## config.mk

```make
export PLATFORM = asap7
export DESIGN_NAME = plot_sink
export DESIGN_NICKNAME = d
export VERILOG_FILES = /design/src/rtl/plot_sink.sv
export SDC_FILE = /design/constraint.sdc
export NUM_CORES = 1
export LEC_CHECK = 0
export ABC_AREA = 1
export BUFFER_PORTS_ARGS = -buffer_cell BUFx2_ASAP7_75t_R
export CORE_MARGIN = 0.5
export CORE_UTILIZATION = 65
export CORNER = WC
export DETAILED_ROUTE_END_ITERATION = 8
export PLACE_DENSITY = 0.95
export SLEW_MARGIN = 20
export SYNTH_ARGS = -nofsm -noshare
export SYNTH_HDL_FRONTEND = slang
export SYNTH_SLANG_ARGS = --single-unit
```

## constraint.sdc

```tcl
# times in ps, capacitances in fF
create_clock -name clk -period 1227 [get_ports clk]
set_input_delay 245.4 -clock clk [delete_from_list [all_inputs] [get_ports clk]]
set_output_delay 245.4 -clock clk [all_outputs]
set_load 10 [all_outputs]
```

## src/rtl/plot_sink.sv

```systemverilog
// Pixel-plot sink: FIFO-buffered plot requests and a whole-screen clear sweep sharing the framebuffer write port.
// Optional: define PLOT_SINK_CLIP_EN to drop out-of-range plots and count them in drop_count.
module plot_sink #(
    parameter int WIDTH      = 320,
    parameter int HEIGHT     = 240,
    parameter int FIFO_DEPTH = 4
) (
    input  logic        clk,
    input  logic        resetn,
    input  logic [8:0]  plot_x,
    input  logic [7:0]  plot_y,
    input  logic [2:0]  plot_colour,
    input  logic        plot_valid,
    output logic        plot_ready,
    input  logic        clear_req,
    input  logic [2:0]  clear_colour,
    output logic        clear_done,
    output logic [16:0] fb_addr,
    output logic [2:0]  fb_data,
    output logic        fb_we,
    output logic [7:0]  drop_count,
    output logic        busy
);
    localparam int          PW        = $clog2(FIFO_DEPTH);
    localparam logic [16:0] LAST_ADDR = 17'(WIDTH * HEIGHT - 1);

    typedef enum logic [1:0] {IDLE, DRAIN, CLEAR} state_t;

    typedef struct packed {
        logic [8:0] x;
        logic [7:0] y;
        logic [2:0] c;
    } plot_t;

    state_t        state, state_nx;
    plot_t         mem [FIFO_DEPTH];
    plot_t         head;
    logic [PW-1:0] wr_ptr, rd_ptr;
    logic [PW:0]   count;
    logic          full, empty, push, pop;
    logic [16:0]   sweep, head_addr;
    logic [2:0]    fill_colour;
    logic          last_wr;
    logic          wr_en;
    logic [16:0]   wr_addr;
    logic [2:0]    wr_data;

    assign full       = (count == (PW+1)'(FIFO_DEPTH));
    assign empty      = (count == '0);
    // Ready depends only on registered state, so a full FIFO never accepts even while popping.
    assign plot_ready = !full && (state != DRAIN);
    assign push       = plot_valid && plot_ready;
    assign pop        = !empty && (state != CLEAR);
    assign head       = mem[rd_ptr];
    assign busy       = !empty || (state != IDLE);

    if (WIDTH == 320) begin : g_addr_320
        assign head_addr = ({9'b0, head.y} << 8) + ({9'b0, head.y} << 6) + {8'b0, head.x};
    end else begin : g_addr_gen
        assign head_addr = 17'(head.y) * 17'(WIDTH) + 17'(head.x);
    end

`ifdef PLOT_SINK_CLIP_EN
    logic in_range;
    logic drop;
    assign in_range = ({23'b0, head.x} < 32'(WIDTH)) && ({24'b0, head.y} < 32'(HEIGHT));
    assign drop     = pop && !in_range;
`endif

    always_comb begin
        state_nx = state;
        case (state)
            IDLE:    if (clear_req) state_nx = DRAIN;
            // With count==1 the pop this cycle empties the FIFO, so DRAIN lasts exactly the occupancy.
            DRAIN:   if (count <= (PW+1)'(1)) state_nx = CLEAR;
            CLEAR:   if (sweep == LAST_ADDR) state_nx = IDLE;
            default: state_nx = IDLE;
        endcase
    end

    always_comb begin
        wr_en   = 1'b0;
        wr_addr = fb_addr;
        wr_data = fb_data;
        if (state == CLEAR) begin
            wr_en   = 1'b1;
            wr_addr = sweep;
            wr_data = fill_colour;
        end else if (pop) begin
`ifdef PLOT_SINK_CLIP_EN
            if (in_range) begin
                wr_en   = 1'b1;
                wr_addr = head_addr;
                wr_data = head.c;
            end
`else
            wr_en   = 1'b1;
            wr_addr = head_addr;
            wr_data = head.c;
`endif
        end
    end

    always_ff @(posedge clk) begin
        if (push) mem[wr_ptr] <= {plot_x, plot_y, plot_colour};
    end

    always_ff @(posedge clk or negedge resetn) begin
        if (!resetn) begin
            state       <= IDLE;
            wr_ptr      <= '0;
            rd_ptr      <= '0;
            count       <= '0;
            sweep       <= '0;
            fill_colour <= '0;
            fb_we       <= 1'b0;
            fb_addr     <= '0;
            fb_data     <= '0;
            last_wr     <= 1'b0;
            clear_done  <= 1'b0;
        end else begin
            state <= state_nx;
            if (push) wr_ptr <= wr_ptr + 1'b1;
            if (pop)  rd_ptr <= rd_ptr + 1'b1;
            case ({push, pop})
                2'b10:   count <= count + 1'b1;
                2'b01:   count <= count - 1'b1;
                default: count <= count;
            endcase
            if (state == IDLE && clear_req) fill_colour <= clear_colour;
            sweep      <= (state == CLEAR) ? sweep + 1'b1 : '0;
            fb_we      <= wr_en;
            fb_addr    <= wr_addr;
            fb_data    <= wr_data;
            last_wr    <= (state == CLEAR) && (sweep == LAST_ADDR);
            clear_done <= last_wr;
        end
    end

`ifdef PLOT_SINK_CLIP_EN
    always_ff @(posedge clk or negedge resetn) begin
        if (!resetn)                          drop_count <= '0;
        else if (drop && drop_count != 8'hFF) drop_count <= drop_count + 1'b1;
    end
`else
    assign drop_count = '0;
`endif

endmodule

```

==> metrics list, run 1 <==
- Leading cell types in the layout, fill and taps excluded: 127 x NAND2x1_ASAP7_75t_R, 85 x OA21x2_ASAP7_75t_R, 80 x DFFHQNx1_ASAP7_75t_R
- For the pin with the worst max-slew slack, the measured transition is 243 ps.
- The H-tree was split into 4 levels.
* Data required, critical path: around 1300 ps
- Max-capacitance violation count: 0
- The detail route stage leaves a number of antenna-violating nets equal to 0.
- The core region is 154 µm².
* Area of the die: 181 µm²
- Summing the areas of all xor and xnor instances in the mapped netlist gives roughly 1.7% of the synthesized area.
- For this run, the number of Yosys warnings is 1.
* Vias per inst: approximately 7
- Measured along the y axis, the die boundary spans 13.5 µm.
- Measured along the x axis, the die boundary spans between 10 and 15 µm.
- Final nets: ~870
- GRT Total Usage: 12.5%
- PD cells: approximately 4300 nW/µm²
- Summed over all nets, wire length on M4 after detailed routing comes to roughly 180 µm.
* DRC violations left: 0
- Clock latency on the worst-skew pair, taken at its later pin, is between 100 and 150 ps.
* First-pass iteration count of the detailed router: 4
* Clock transition at the register clock pins on the worst setup and hold paths after CTS: around 22 ps
* Total CTS buffers: 17
- Via count of the first global-routing pass: 6,126
- I/O pin count: about 60
- Post-synthesis simple-gate area fraction: a little under a quarter
- In this run the tightest slew margin relative to its limit is between 20% and 30%.
* Max frequency: around 1200 MHz
- M3 Wirelength: between 800 and 900 µm
- The number of pins exceeding their max-slew limit in the final report is 0.
* Reported leakage power: around 1300 nW
- Maximum net fanout on the critical path: 32
- The run finished with clean final reports.
- Post-detailed-route wirelength per cell: approximately 1.8 µm
- After detailed placement, the design holds a cell count of between 900 and 1,000.
* First-pass GRT wire length: just under 3000 µm
* Compound-Gate Fraction of Synth Area: around 25%
- In the synthesized netlist the dominant register cell turns out to be DFFHQNx1_ASAP7_75t_R.
* Pin count of the biggest net entering global routing: 41
* Critical Path Source: rd_ptr[1]
* Number of cells in the finished layout apart from fillers: approximately 950
- Fraction of registers with async set or reset after synthesis: 39.4%
- Hold path start: last_wr
- CTS root buf: BUFx4_ASAP7_75t_R
- Setup slack after layout: 424 ps
* Hold Path Class: reg -> reg
- Setup repair after global routing missed its margin: no
* Number of cells produced by synthesis: 751
- Once the floorplan was initialized, standard cells occupied 65.4% of the core.
* Worst Path Arrival: 896 ps
* Dominant combinational cell family by area after synthesis: compound AO/OA/AOI/OAI gates
- STA classifies the critical path endpoint as a flip-flop.
- In this run the post-CTS setup repair buffer count came out at 0.
- The worst setup path is launched from a flip-flop.
* IR Drop Worst-Case VDD: ~1.5 mV
- The clock drives 132 sinks.
* Area post-placement: 106 µm²
- For this run the aggregate overflow at the end of global routing stands at 0.
- After clock tree synthesis, the flow added hold-fix buffers numbering 0.
* Clock buffer depth: 2
- The layout has 672 filler cells.
- Wire length the detailed router placed on M2: around 630 µm
* Yosys reg bits: 132
- Post-CTS repair changed the size of 0 cells.
- After synthesis the cells add up to a little over 100 µm².
- Portion of the clock cycle consumed by the worst path in the final layout: around two thirds
* Setup violation total in the final timing report: 0
- The number of different library cells used by synthesis comes to 39.
- Proportion of layout cells with a drive suffix above 1: between 20% and 30%
- Compared with the post-synthesis result, the final layout area differs by 11.8%.
- In this run, the number of DRC markers left after iteration 0 of detailed routing was 111.
* Detailed placement HPWL: about 1200 µm
- Leading cell type in the layout, fill and taps excluded: NAND2x1_ASAP7_75t_R
- The congestion estimate from routability-driven global placement came to ~0.56.
- At the placement stage, the worst setup path has a slack of 433 ps.
* Clock tree from TritonCTS: done
- Post-route cell area: around 110 µm²
* Final hold vios: 0
- Total power consumption of the routed design: about 490 µW
* Mean instance size in the synthesized netlist: around 0.13 µm²
* Port bufs: 50
- Adder-Cell Fraction of Synth Area: 0.607%
- Worst r2r src: rd_ptr[1]
* Clk_skew: 9.17 ps
- Total negative setup slack: 0 ps
- Sequential cells were found to cover about 43% of the synthesized design area.
- Shortest period the worst path allows: 803 ps
- Diodes inserted: 0
- In this run the core area contains 46 standard-cell rows.
- The critical path is of the reg -> reg type.
- Number of vias after detailed routing: ~6,700
- Final routed wirelength across all metal layers: 1730 µm
[worst paths after layout]
kind                                to  slack [ps]  cells after the start
max                        fb_addr[14]         424                     14
min                         clear_done          74                      1
max reg2reg                fb_addr[14]         424                     14
min reg2reg                 clear_done          74                      1
max in group asynchronous     sweep[1]         895                      2
min in group asynchronous    sweep[14]         152                      1
[Yosys cell counts, types with 18 or more instances]
library cell	count	area share (%)
DFFHQNx1_ASAP7_75t_R	80	23
NOR2x1_ASAP7_75t_R	58	5.0
NAND2x1_ASAP7_75t_R	127	11
BUFx2_ASAP7_75t_R	39	2.8
INVx1_ASAP7_75t_R	68	2.9
DFFASRHQNx1_ASAP7_75t_R	52	20
OA21x2_ASAP7_75t_R	85	8.6
AND2x2_ASAP7_75t_R	21	1.8
AND3x1_ASAP7_75t_R	18	1.6
OAI21x1_ASAP7_75t_R	33	3.8
AO21x1_ASAP7_75t_R	63	5.5
[registers in the layout, indices dropped and copies added, names as in the netlist]
signal and flops:
clear_done 1, count 3, fb_addr 17, fb_data 3, fb_we 1, fill_colour 3
last_wr 1, mem 80, rd_ptr 2, state 2, sweep 17, wr_ptr 2
[power by group]
| part | internal, mW | total (mW) | switching [mW] |
|---|---|---|---|
| Sequential | 0.146 | 0.170 | 0.0239 |
| Combinational | 0.0940 | 0.199 | 0.104 |
| Clock | 0.0760 | 0.117 | 0.0413 |
| Total | 0.316 | 0.486 | 0.169 |
[kinds of logic after synthesis]
group	after synthesis
flops	132
simple gates	252
other cells	2
xor+xnor	11
buf+inv	118
compound gates	233
fa+ha+maj	3
[worst max-delay path, cell delays in order, from the launching register on]
cell and delay, ps:
DFFASRHQNx1_ASAP7_75t_R 119, BUFx2_ASAP7_75t_R 113, AO21x1_ASAP7_75t_R 62, AO21x1_ASAP7_75t_R 36
NAND2x1_ASAP7_75t_R 41, FAx1_ASAP7_75t_R 75, INVx1_ASAP7_75t_R 31, FAx1_ASAP7_75t_R 45
INVx1_ASAP7_75t_R 39, FAx1_ASAP7_75t_R 53, AOI21x1_ASAP7_75t_R 37, AOI21x1_ASAP7_75t_R 32
OAI21x1_ASAP7_75t_R 25, AND2x2_ASAP7_75t_R 36, OAI21x1_ASAP7_75t_R 18
[cell type report]
cell class	count	area [µm²]	area share (%)
Clock buffer	26	5.55	4.92
Multi-Input combinational cell	499	50.5	44.7
Timing Repair Buffer	62	4.72	4.19
Sequential cell	132	43.0	38.1
Clock inverter	6	0.539	0.478
Inverter	71	3.21	2.84
Tap cell	92	2.68	2.38
Tie cell	60	2.62	2.33
[per-stage QoR]
| stage | hold slack [ps] | util, % |
|---|---|---|
| 2_1_floorplan | 67.2 | - |
| 3_3_place_gp | 68.7 | 68.9 |
| 3_5_place_dp | 73.2 | 68.9 |
| 4_1_cts | 73.4 | 72.9 |
| 5_1_grt | 76.3 | 73.2 |
| 6_report | 73.9 | 73.2 |
[layer usage]
layer	track usage (%)	share of wire, %
M7	0	0
M6	0	0
M5	3.10	2.0
M4	2.80	10
M3	25.1	51
M2	29.8	37
Power figures use the tool's default switching activity.
==> inputs of run 2 (changes only) <==
--- a/config.mk
+++ b/config.mk
@@ -8,10 +8,10 @@
 export ABC_AREA = 1
 export BUFFER_PORTS_ARGS = -buffer_cell BUFx2_ASAP7_75t_R
 export CORE_MARGIN = 0.5
-export CORE_UTILIZATION = 65
+export CORE_UTILIZATION = 61
 export CORNER = WC
 export DETAILED_ROUTE_END_ITERATION = 8
-export PLACE_DENSITY = 0.95
+export PLACE_DENSITY = 0.93
 export SLEW_MARGIN = 20
 export SYNTH_ARGS = -nofsm -noshare
 export SYNTH_HDL_FRONTEND = slang
==> constraint.sdc (replaced) <==
# times in ps, capacitances in fF
create_clock -name clk -period 790 [get_ports clk]
set_input_delay 158 -clock clk [delete_from_list [all_inputs] [get_ports clk]]
set_output_delay 158 -clock clk [all_outputs]
set_load 10 [all_outputs]
==> run 2 against run 1 <==
First-iteration DRC count down 1.8%; non-clock buffer count up 3; cell area increased by 0.37%; die area up 6.1%; combinational power grew 53%; clock skew down 0.71 ps; wire length shrank 3.0%; sequential cell count stayed put; sequential share of layout area down 0.14 points; maximum frequency grew 9.4%; count of clock-buffer cells in the layout shrank 1; sequential power rose by 56%.
==> metrics list, run 2 (same netlist as run 1, synthesis figures left out) <==
- Hold timing on the final database bottoms out at a slack of approximately 57 ps.
- TritonCTS built the clock tree.
- GR Layer Usage M4: roughly 3.6%
* Max-capacitance violation count: 0
- The finished cells cover ~110 µm².
- Per report_power, the clock group accounts for between 20% and 30% of the total.
* Portion of the clock cycle consumed by the worst path in the final layout: between 90% and 100%
- The most critical setup path has its startpoint at rd_ptr[1].
- STA classifies the critical path endpoint as a flip-flop.
* GRT Total Usage: between 10 and 15%
- Cells with a size suffix above 1 make up between 20 and 30% of the layout.
- Once the floorplan was initialized, standard cells occupied just over 60% of the core.
* First-pass iteration count of the detailed router: 4
- The wire-length estimate of the detail-placed layout is 1200 µm.
- Relative area change from synthesis to final layout: 12.2%
* Clock transition at the register clock pins on the worst setup and hold paths after CTS: ~23 ps
- First-pass GRT wire length: 2840 µm
- Net switching share of the total power: roughly 34%
- Power spread over the standard cell area amounts to ~6700 nW/µm².
- Most common cell on crit path: FAx1_ASAP7_75t_R
- At the end of routability-driven placement, the weighted congestion stood at 0.563.
- Critical path, cell by cell: BUFx2 > AO21x1 > AO21x1 > NAND2x1 > FAx1 > INVx1 > FAx1 > INVx1 > FAx1 > AOI21x1 > AOI21x1 > OAI21x1 > AND2x2 > OAI21x1
- Leading cell type in the layout, fill and taps excluded: NAND2x1_ASAP7_75t_R
* DRC violations left: 0
* Maximum net fanout on the critical path: 10
- Clock tree synthesis found a total of between 100 and 150 sinks.
- The min-delay analysis places its worst path in the category in -> async.
- Max-slew violation total from the final report: 0
- Cells resized by post-CTS repair: 0
* Leading cell types in the layout, fill and taps excluded: 127 x NAND2x1_ASAP7_75t_R, 85 x OA21x2_ASAP7_75t_R, 80 x DFFHQNx1_ASAP7_75t_R
- Entering global routing, the biggest net connects slightly above 40 pins.
- The worst setup path is of the reg -> reg kind.
- Total power consumption of the routed design: roughly 750 µW
- Placement row count: between 40 and 50
- Via count of the first global-routing pass: around 6,100
* Number of vias after detailed routing: ~6,700
* Data required, critical path: approximately 900 ps
- For this block, the initial DRC count from the detailed router was between 100 and 150.
- The die covers a little under 200 µm².
- Hold-fix buffers, CTS: 0
* Setup violation total in the final timing report: 0
- Register with the highest flop count: mem
* Clk_skew: between 8 and 9 ps
- Bufs and invs on worst path: 3
- The clock passes through at most 2 buffers.
* Fraction of the core area covered by cells at the end of the flow: between 60 and 70%
- M3 Track Usage GR: 22.3%
- Total negative setup slack: 0 ps
* Kind of cell adding the most delay to the critical path: compound AO/OA/AOI/OAI gates
- Most Used Layer, Global Route: M2
* Status: finished, final reports clean
* Worst slew margin: 35.4%
* Total number of cells along the worst setup path: 14
- For this run, the top clock speed supported by timing is between 1000 and 1500 MHz.
- The register with the most flip-flops in the layout has 80 of them.
- For this run, global-route usage on M2 was measured as ~27%.
* Vias per inst: 6.99
- Clock latency on the worst-skew pair, taken at its later pin, is ~120 ps.
- Measured in cells, the most critical reg-to-reg path has a length of 14.
* Gr ovfl total: 0
* Number of cells in the finished layout apart from fillers: between 900 and 1,000
* Core area: roughly 160 µm²
* CTS root buf: BUFx4_ASAP7_75t_R
- IR Drop Worst-Case VDD: about 2.5 mV
- For this run, the slowest stage of the critical path takes ~130 ps.
* Final nets: 876
* Diodes inserted: 0
- In this run the horizontal extent of the chip is between 10 and 15 µm.
- Logic gate share of total power: between 40% and 50%
* Final hold vios: 0
- After detailed routing, the average wire length per cell comes to between 1.5 and 2 µm.
* Setup repair after global routing missed its margin: no
* Number of setup buffers added after CTS: 0
- Wires add up to between 1500 and 2000 µm.
* Net load switching power: around 260 µW
- The analysis attributes to cell leakage a power of about 1300 nW.
* Area post-placement: between 100 and 150 µm²
* Die Y: roughly 14 µm
- Final antenna-violating net count: 0
* I/O pin count: a little under 60
* Shortest period the worst path allows: 734 ps
* Deepest level of the CTS H-tree: 4
- The largest registers in the layout are mem (80), fb_addr (17), sweep (17).
- Including well taps, the total number of placed cells is between 900 and 1,000.
- The share of total power dissipated in sequential elements is 35.1%.
- Input and output buffers added on the ports amount to 50.
* Kind of start point of the critical path: flip-flop
- Worst Path Arrival: between 800 and 900 ps
- In the post-route analysis, the smallest setup slack over all paths is 55.7 ps.
- Post-place setup slack: 59.3 ps
* Transition time at the pin with the least slew margin: a little over 200 ps
* Internal Pwr Total: ~500 µW
* Minimum setup slack among reg-to-reg paths: roughly 56 ps
- Slowest cell on crit path: DFFASRHQNx1_ASAP7_75t_R
- Total CTS buffers: 17
- In this run the critical register-to-register path is launched from rd_ptr[1].
## run 2: metal layers
layer / vias to the layer above / share of wire, % / wire length, µm
M6: 0 / 0 / 0
M4: 55 / 11 / 178
M1: 2580 / - / -
M5: 0 / 1.8 / 31
M7: - / 0 / 0
M2: 3572 / 38 / 632
M3: 450 / 50 / 834
## run 2: final timing paths
path | to
hold reg to reg | clear_done
min in group clk | fill_colour[0]
hold / removal | sweep[14]
setup reg to reg | fb_addr[14]
setup / recovery | fb_addr[14]
max in group asynchronous | fb_data[1]
## run 2: power by group through the flow
stage	Sequential, mW	Clock, mW	Combinational, mW
6_report	0.265	0.186	0.304
5_1_grt	0.268	0.191	0.322
4_1_cts	0.265	0.186	0.305
3_5_place_dp	0.268	0	0.303
3_3_place_gp	0.268	0	0.298
2_1_floorplan	0.263	0	0.283
## run 2: area by class of cell
class / count / area (µm²)
Tap cell: 94 / 2.74
Clock inverter: 7 / 0.569
Tie cell: 60 / 2.62
Sequential cell: 132 / 43.0
Clock buffer: 25 / 5.67
Fill cell: 740 / 49.1
Inverter: 71 / 3.21
Timing Repair Buffer: 65 / 4.94
Multi-Input combinational cell: 499 / 50.5
## run 2: worst register-to-register path, stage by stage (launching register included)
cell,delay [ps]
DFFASRHQNx1_ASAP7_75t_R,126
BUFx2_ASAP7_75t_R,68
AO21x1_ASAP7_75t_R,42
AO21x1_ASAP7_75t_R,37
NAND2x1_ASAP7_75t_R,41
FAx1_ASAP7_75t_R,78
INVx1_ASAP7_75t_R,31
FAx1_ASAP7_75t_R,45
INVx1_ASAP7_75t_R,38
FAx1_ASAP7_75t_R,52
AOI21x1_ASAP7_75t_R,36
AOI21x1_ASAP7_75t_R,31
OAI21x1_ASAP7_75t_R,24
AND2x2_ASAP7_75t_R,35
OAI21x1_ASAP7_75t_R,17
==> inputs of run 3 (changes only) <==
--- a/config.mk
+++ b/config.mk
@@ -11,7 +11,7 @@
 export CORE_UTILIZATION = 61
 export CORNER = WC
 export DETAILED_ROUTE_END_ITERATION = 8
-export PLACE_DENSITY = 0.93
+export PLACE_DENSITY = 0.83
 export SLEW_MARGIN = 20
 export SYNTH_ARGS = -nofsm -noshare
 export SYNTH_HDL_FRONTEND = slang
==> run 3 against run 2 <==
Register-to-register slack got worse by 21 ps; worst setup slack got worse by 21 ps; highest routed layer unchanged; critical path type unchanged; clock power decreased by 7%; hold slack improved by 11 ps.
==> metrics list, run 3 (same netlist as run 1, synthesis figures left out) <==
- Number of vias after detailed routing: approximately 6,600
- Core area: ~160 µm²
- Measured along the y axis, the die boundary spans between 10 and 15 µm.
- Hold repair after CTS inserted 0 buffers.
- After detailed routing, the M4 layer carries about 170 µm of wire.
* Clk_skew: between 9 and 10 ps
- The worst setup path is of the reg -> reg kind.
- Row generation in the floorplan step produced 47 rows.
- Critical path capture point type: flip-flop
- Maximum net fanout on the critical path: 22
- The area growth from synthesis to layout is 11.8%.
* Total negative setup slack: 0 ps
- Logic gate share of total power: about 40%
- Clock tree from TritonCTS: done
* Worst slew margin: between 30% and 40%
* PD cells: roughly 6600 nW/µm²
- Summed over all layers, the routed wires come to approximately 1700 µm.
- Max frequency: 1320 MHz
- Detailed placement HPWL: between 1000 and 1500 µm
- Transition time at the pin with the least slew margin: 214 ps
- TritonCTS created 17 clock buffers.
- Dividing the detail-routed wire length by the instance count gives around 1.8 µm.
* CTS root buf: BUFx4_ASAP7_75t_R
- Gr ovfl total: 0
- Entering global routing, the biggest net connects slightly above 40 pins.
- In this run the static leakage power is roughly 1300 nW.
- Max-slew violation total from the final report: 0
* Setup violation total in the final timing report: 0
* Leading cell types in the layout, fill and taps excluded: 127 x NAND2x1_ASAP7_75t_R, 85 x OA21x2_ASAP7_75t_R, 80 x DFFHQNx1_ASAP7_75t_R
* I/O pin count: 59
- The finished layout holds 952 standard cells, fillers aside.
- CTS saw approximately 130 sinks.
* Net switching share of the total power: 35.0%
- IR Drop Worst-Case VDD: between 2 and 2.5 mV
- GRT Total Usage: roughly 11%
* Clock buffer depth: 2
* Vias per inst: approximately 7.0
- The number of global-route vias before repair was around 6,200.
- The die covers about 190 µm².
- Sequential share of power: a little over a third
- Register with the highest flop count: mem
- Summed over all nets, wire length on M3 after detailed routing comes to between 800 and 900 µm.
- The filler cells instantiated in the layout total between 700 and 800.
- Wire length the detailed router placed on M2: between 600 and 700 µm
- Status: finished, final reports clean
* First-pass GRT wire length: between 2000 and 3000 µm
* Setup repair after global routing missed its margin: no
- Gates resized during post-CTS repair numbered 0.
- After layout, the worst path uses 95.6% of the clock period.
* Net load switching power: 260 µW
- Leading cell type in the layout, fill and taps excluded: NAND2x1_ASAP7_75t_R
- For the finished layout, the period the worst path requires is roughly 750 ps.
* DRC violations left: 0
- Clock transition at the register clock pins on the worst setup and hold paths after CTS: roughly 23 ps
* First-pass iteration count of the detailed router: 4
- The repair_antennas step left the layout with diodes totalling 0.
* Kind of start point of the critical path: flip-flop
* Max reg flops: 80
* Deepest level of the CTS H-tree: 4
- The largest registers in the layout are mem (80), fb_addr (17), sweep (17).
- Final nets: 875
* Initial core utilization: a little over 60%
- Insertion delay of the later-clocked pin in the worst-skew pair: approximately 130 ps
- Fraction of power consumed by the clock network: a little under a quarter
- For this block, the initial DRC count from the detailed router was 104.
- Data required, critical path: around 880 ps
- Final hold vios: 0
- In this run the tool buffered the top-level ports with 50 buffer cells.
- Proportion of layout cells with a drive suffix above 1: roughly 28%
- Internal power comes to between 400 and 500 µW.
* Final antenna-violating net count: 0
- Max-capacitance violation count: 0
- DIE WIDTH: 13.9 µm
* Final weighted congestion in routability-driven placement: between 0.5 and 0.6
- Worst Path Arrival: about 840 ps
- Number of setup buffers added after CTS: 0
- Total placed cells including tap cells: 920
* Hold Path Class: in -> reg
-- run 3: cell count changes in the layout (fill, tap and decap cells not counted) --
| cell | previous run | this run |
|---|---|---|
| BUFx24_ASAP7_75t_R | 4 | 2 |
| BUFx6f_ASAP7_75t_R | 1 | 0 |
| CKINVDCx5p33_ASAP7_75t_R | 0 | 1 |
| BUFx4f_ASAP7_75t_R | 3 | 1 |
| BUFx10_ASAP7_75t_R | 17 | 19 |
| INVx6_ASAP7_75t_R | 1 | 2 |
| BUFx5_ASAP7_75t_R | 2 | 0 |
| BUFx2_ASAP7_75t_R | 59 | 61 |
| BUFx3_ASAP7_75t_R | 3 | 5 |
| INVx3_ASAP7_75t_R | 5 | 3 |
-- run 3: worst paths after layout --
| path | from | endpoint | slack (ps) | cells after the start |
|---|---|---|---|---|
| max | rd_ptr[1] | fb_addr[14] | 35 | 14 |
| min | clear_colour[1] | fill_colour[1] | 68 | 2 |
| max reg2reg | rd_ptr[1] | fb_addr[14] | 35 | 14 |
| min reg2reg | last_wr | clear_done | 70 | 1 |
| max in group asynchronous | resetn | fb_addr[0] | 538 | 2 |
| min in group asynchronous | resetn | sweep[16] | 72 | 1 |
-- run 3: per-layer routing --
layer | vias to the layer above | global-route usage (%) | share of wire (%)
M3 | 387 | 23.7 | 51
M6 | 0 | 0 | 0
M5 | 0 | 3.21 | 2.6
M7 | - | 0 | 0
M2 | 3605 | 26.0 | 37
M4 | 64 | 2.71 | 9.7
M1 | 2578 | - | -
-- run 3: power by group through the flow --
| stage | combinational [mW] | clock [mW] | sequential (mW) |
|---|---|---|---|
| after floorplan | 0.283 | 0 | 0.263 |
| after global placement | 0.298 | 0 | 0.267 |
| after detailed placement | 0.305 | 0 | 0.268 |
| after CTS | 0.306 | 0.174 | 0.264 |
| after global routing | 0.321 | 0.180 | 0.267 |
| final | 0.305 | 0.173 | 0.264 |
-- run 3: final cells by class --
| type | instances | area, µm² | area share [%] |
|---|---|---|---|
| well taps | 94 | 2.74 | 2.43 |
| clock inverters | 7 | 0.860 | 0.763 |
| clock buffers | 25 | 5.12 | 4.54 |
| repair buffers | 64 | 4.74 | 4.20 |
| inverters | 71 | 3.21 | 2.84 |
| tie cells | 60 | 2.62 | 2.33 |
| flip-flops and latches | 132 | 43.0 | 38.2 |
| multi-input cells | 499 | 50.5 | 44.7 |
-- run 3: through the flow --
stage               util (%)  total power [mW]  cell area (µm²)  hold WS, ps  setup WS (ps)
finish                  69.5             0.743              113         67.6           35.1
global route            69.5             0.768              113         61.0           5.46
CTS                     69.5             0.745              113         66.1           29.7
detailed placement      65.8             0.572              107         70.6           34.5
global placement        65.8             0.565              107         69.5           55.8
floorplan                  -             0.545              103         67.2           71.4
-- run 3: critical path: stages (launching register included) --
cell and delay, ps:
DFFASRHQNx1_ASAP7_75t_R 121, BUFx3_ASAP7_75t_R 79, AO21x1_ASAP7_75t_R 50, AO21x1_ASAP7_75t_R 36, NAND2x1_ASAP7_75t_R 41, FAx1_ASAP7_75t_R 79, INVx1_ASAP7_75t_R 33, FAx1_ASAP7_75t_R 45
INVx1_ASAP7_75t_R 38, FAx1_ASAP7_75t_R 53, AOI21x1_ASAP7_75t_R 35, AOI21x1_ASAP7_75t_R 30, OAI21x1_ASAP7_75t_R 23, AND2x2_ASAP7_75t_R 35, OAI21x1_ASAP7_75t_R 17
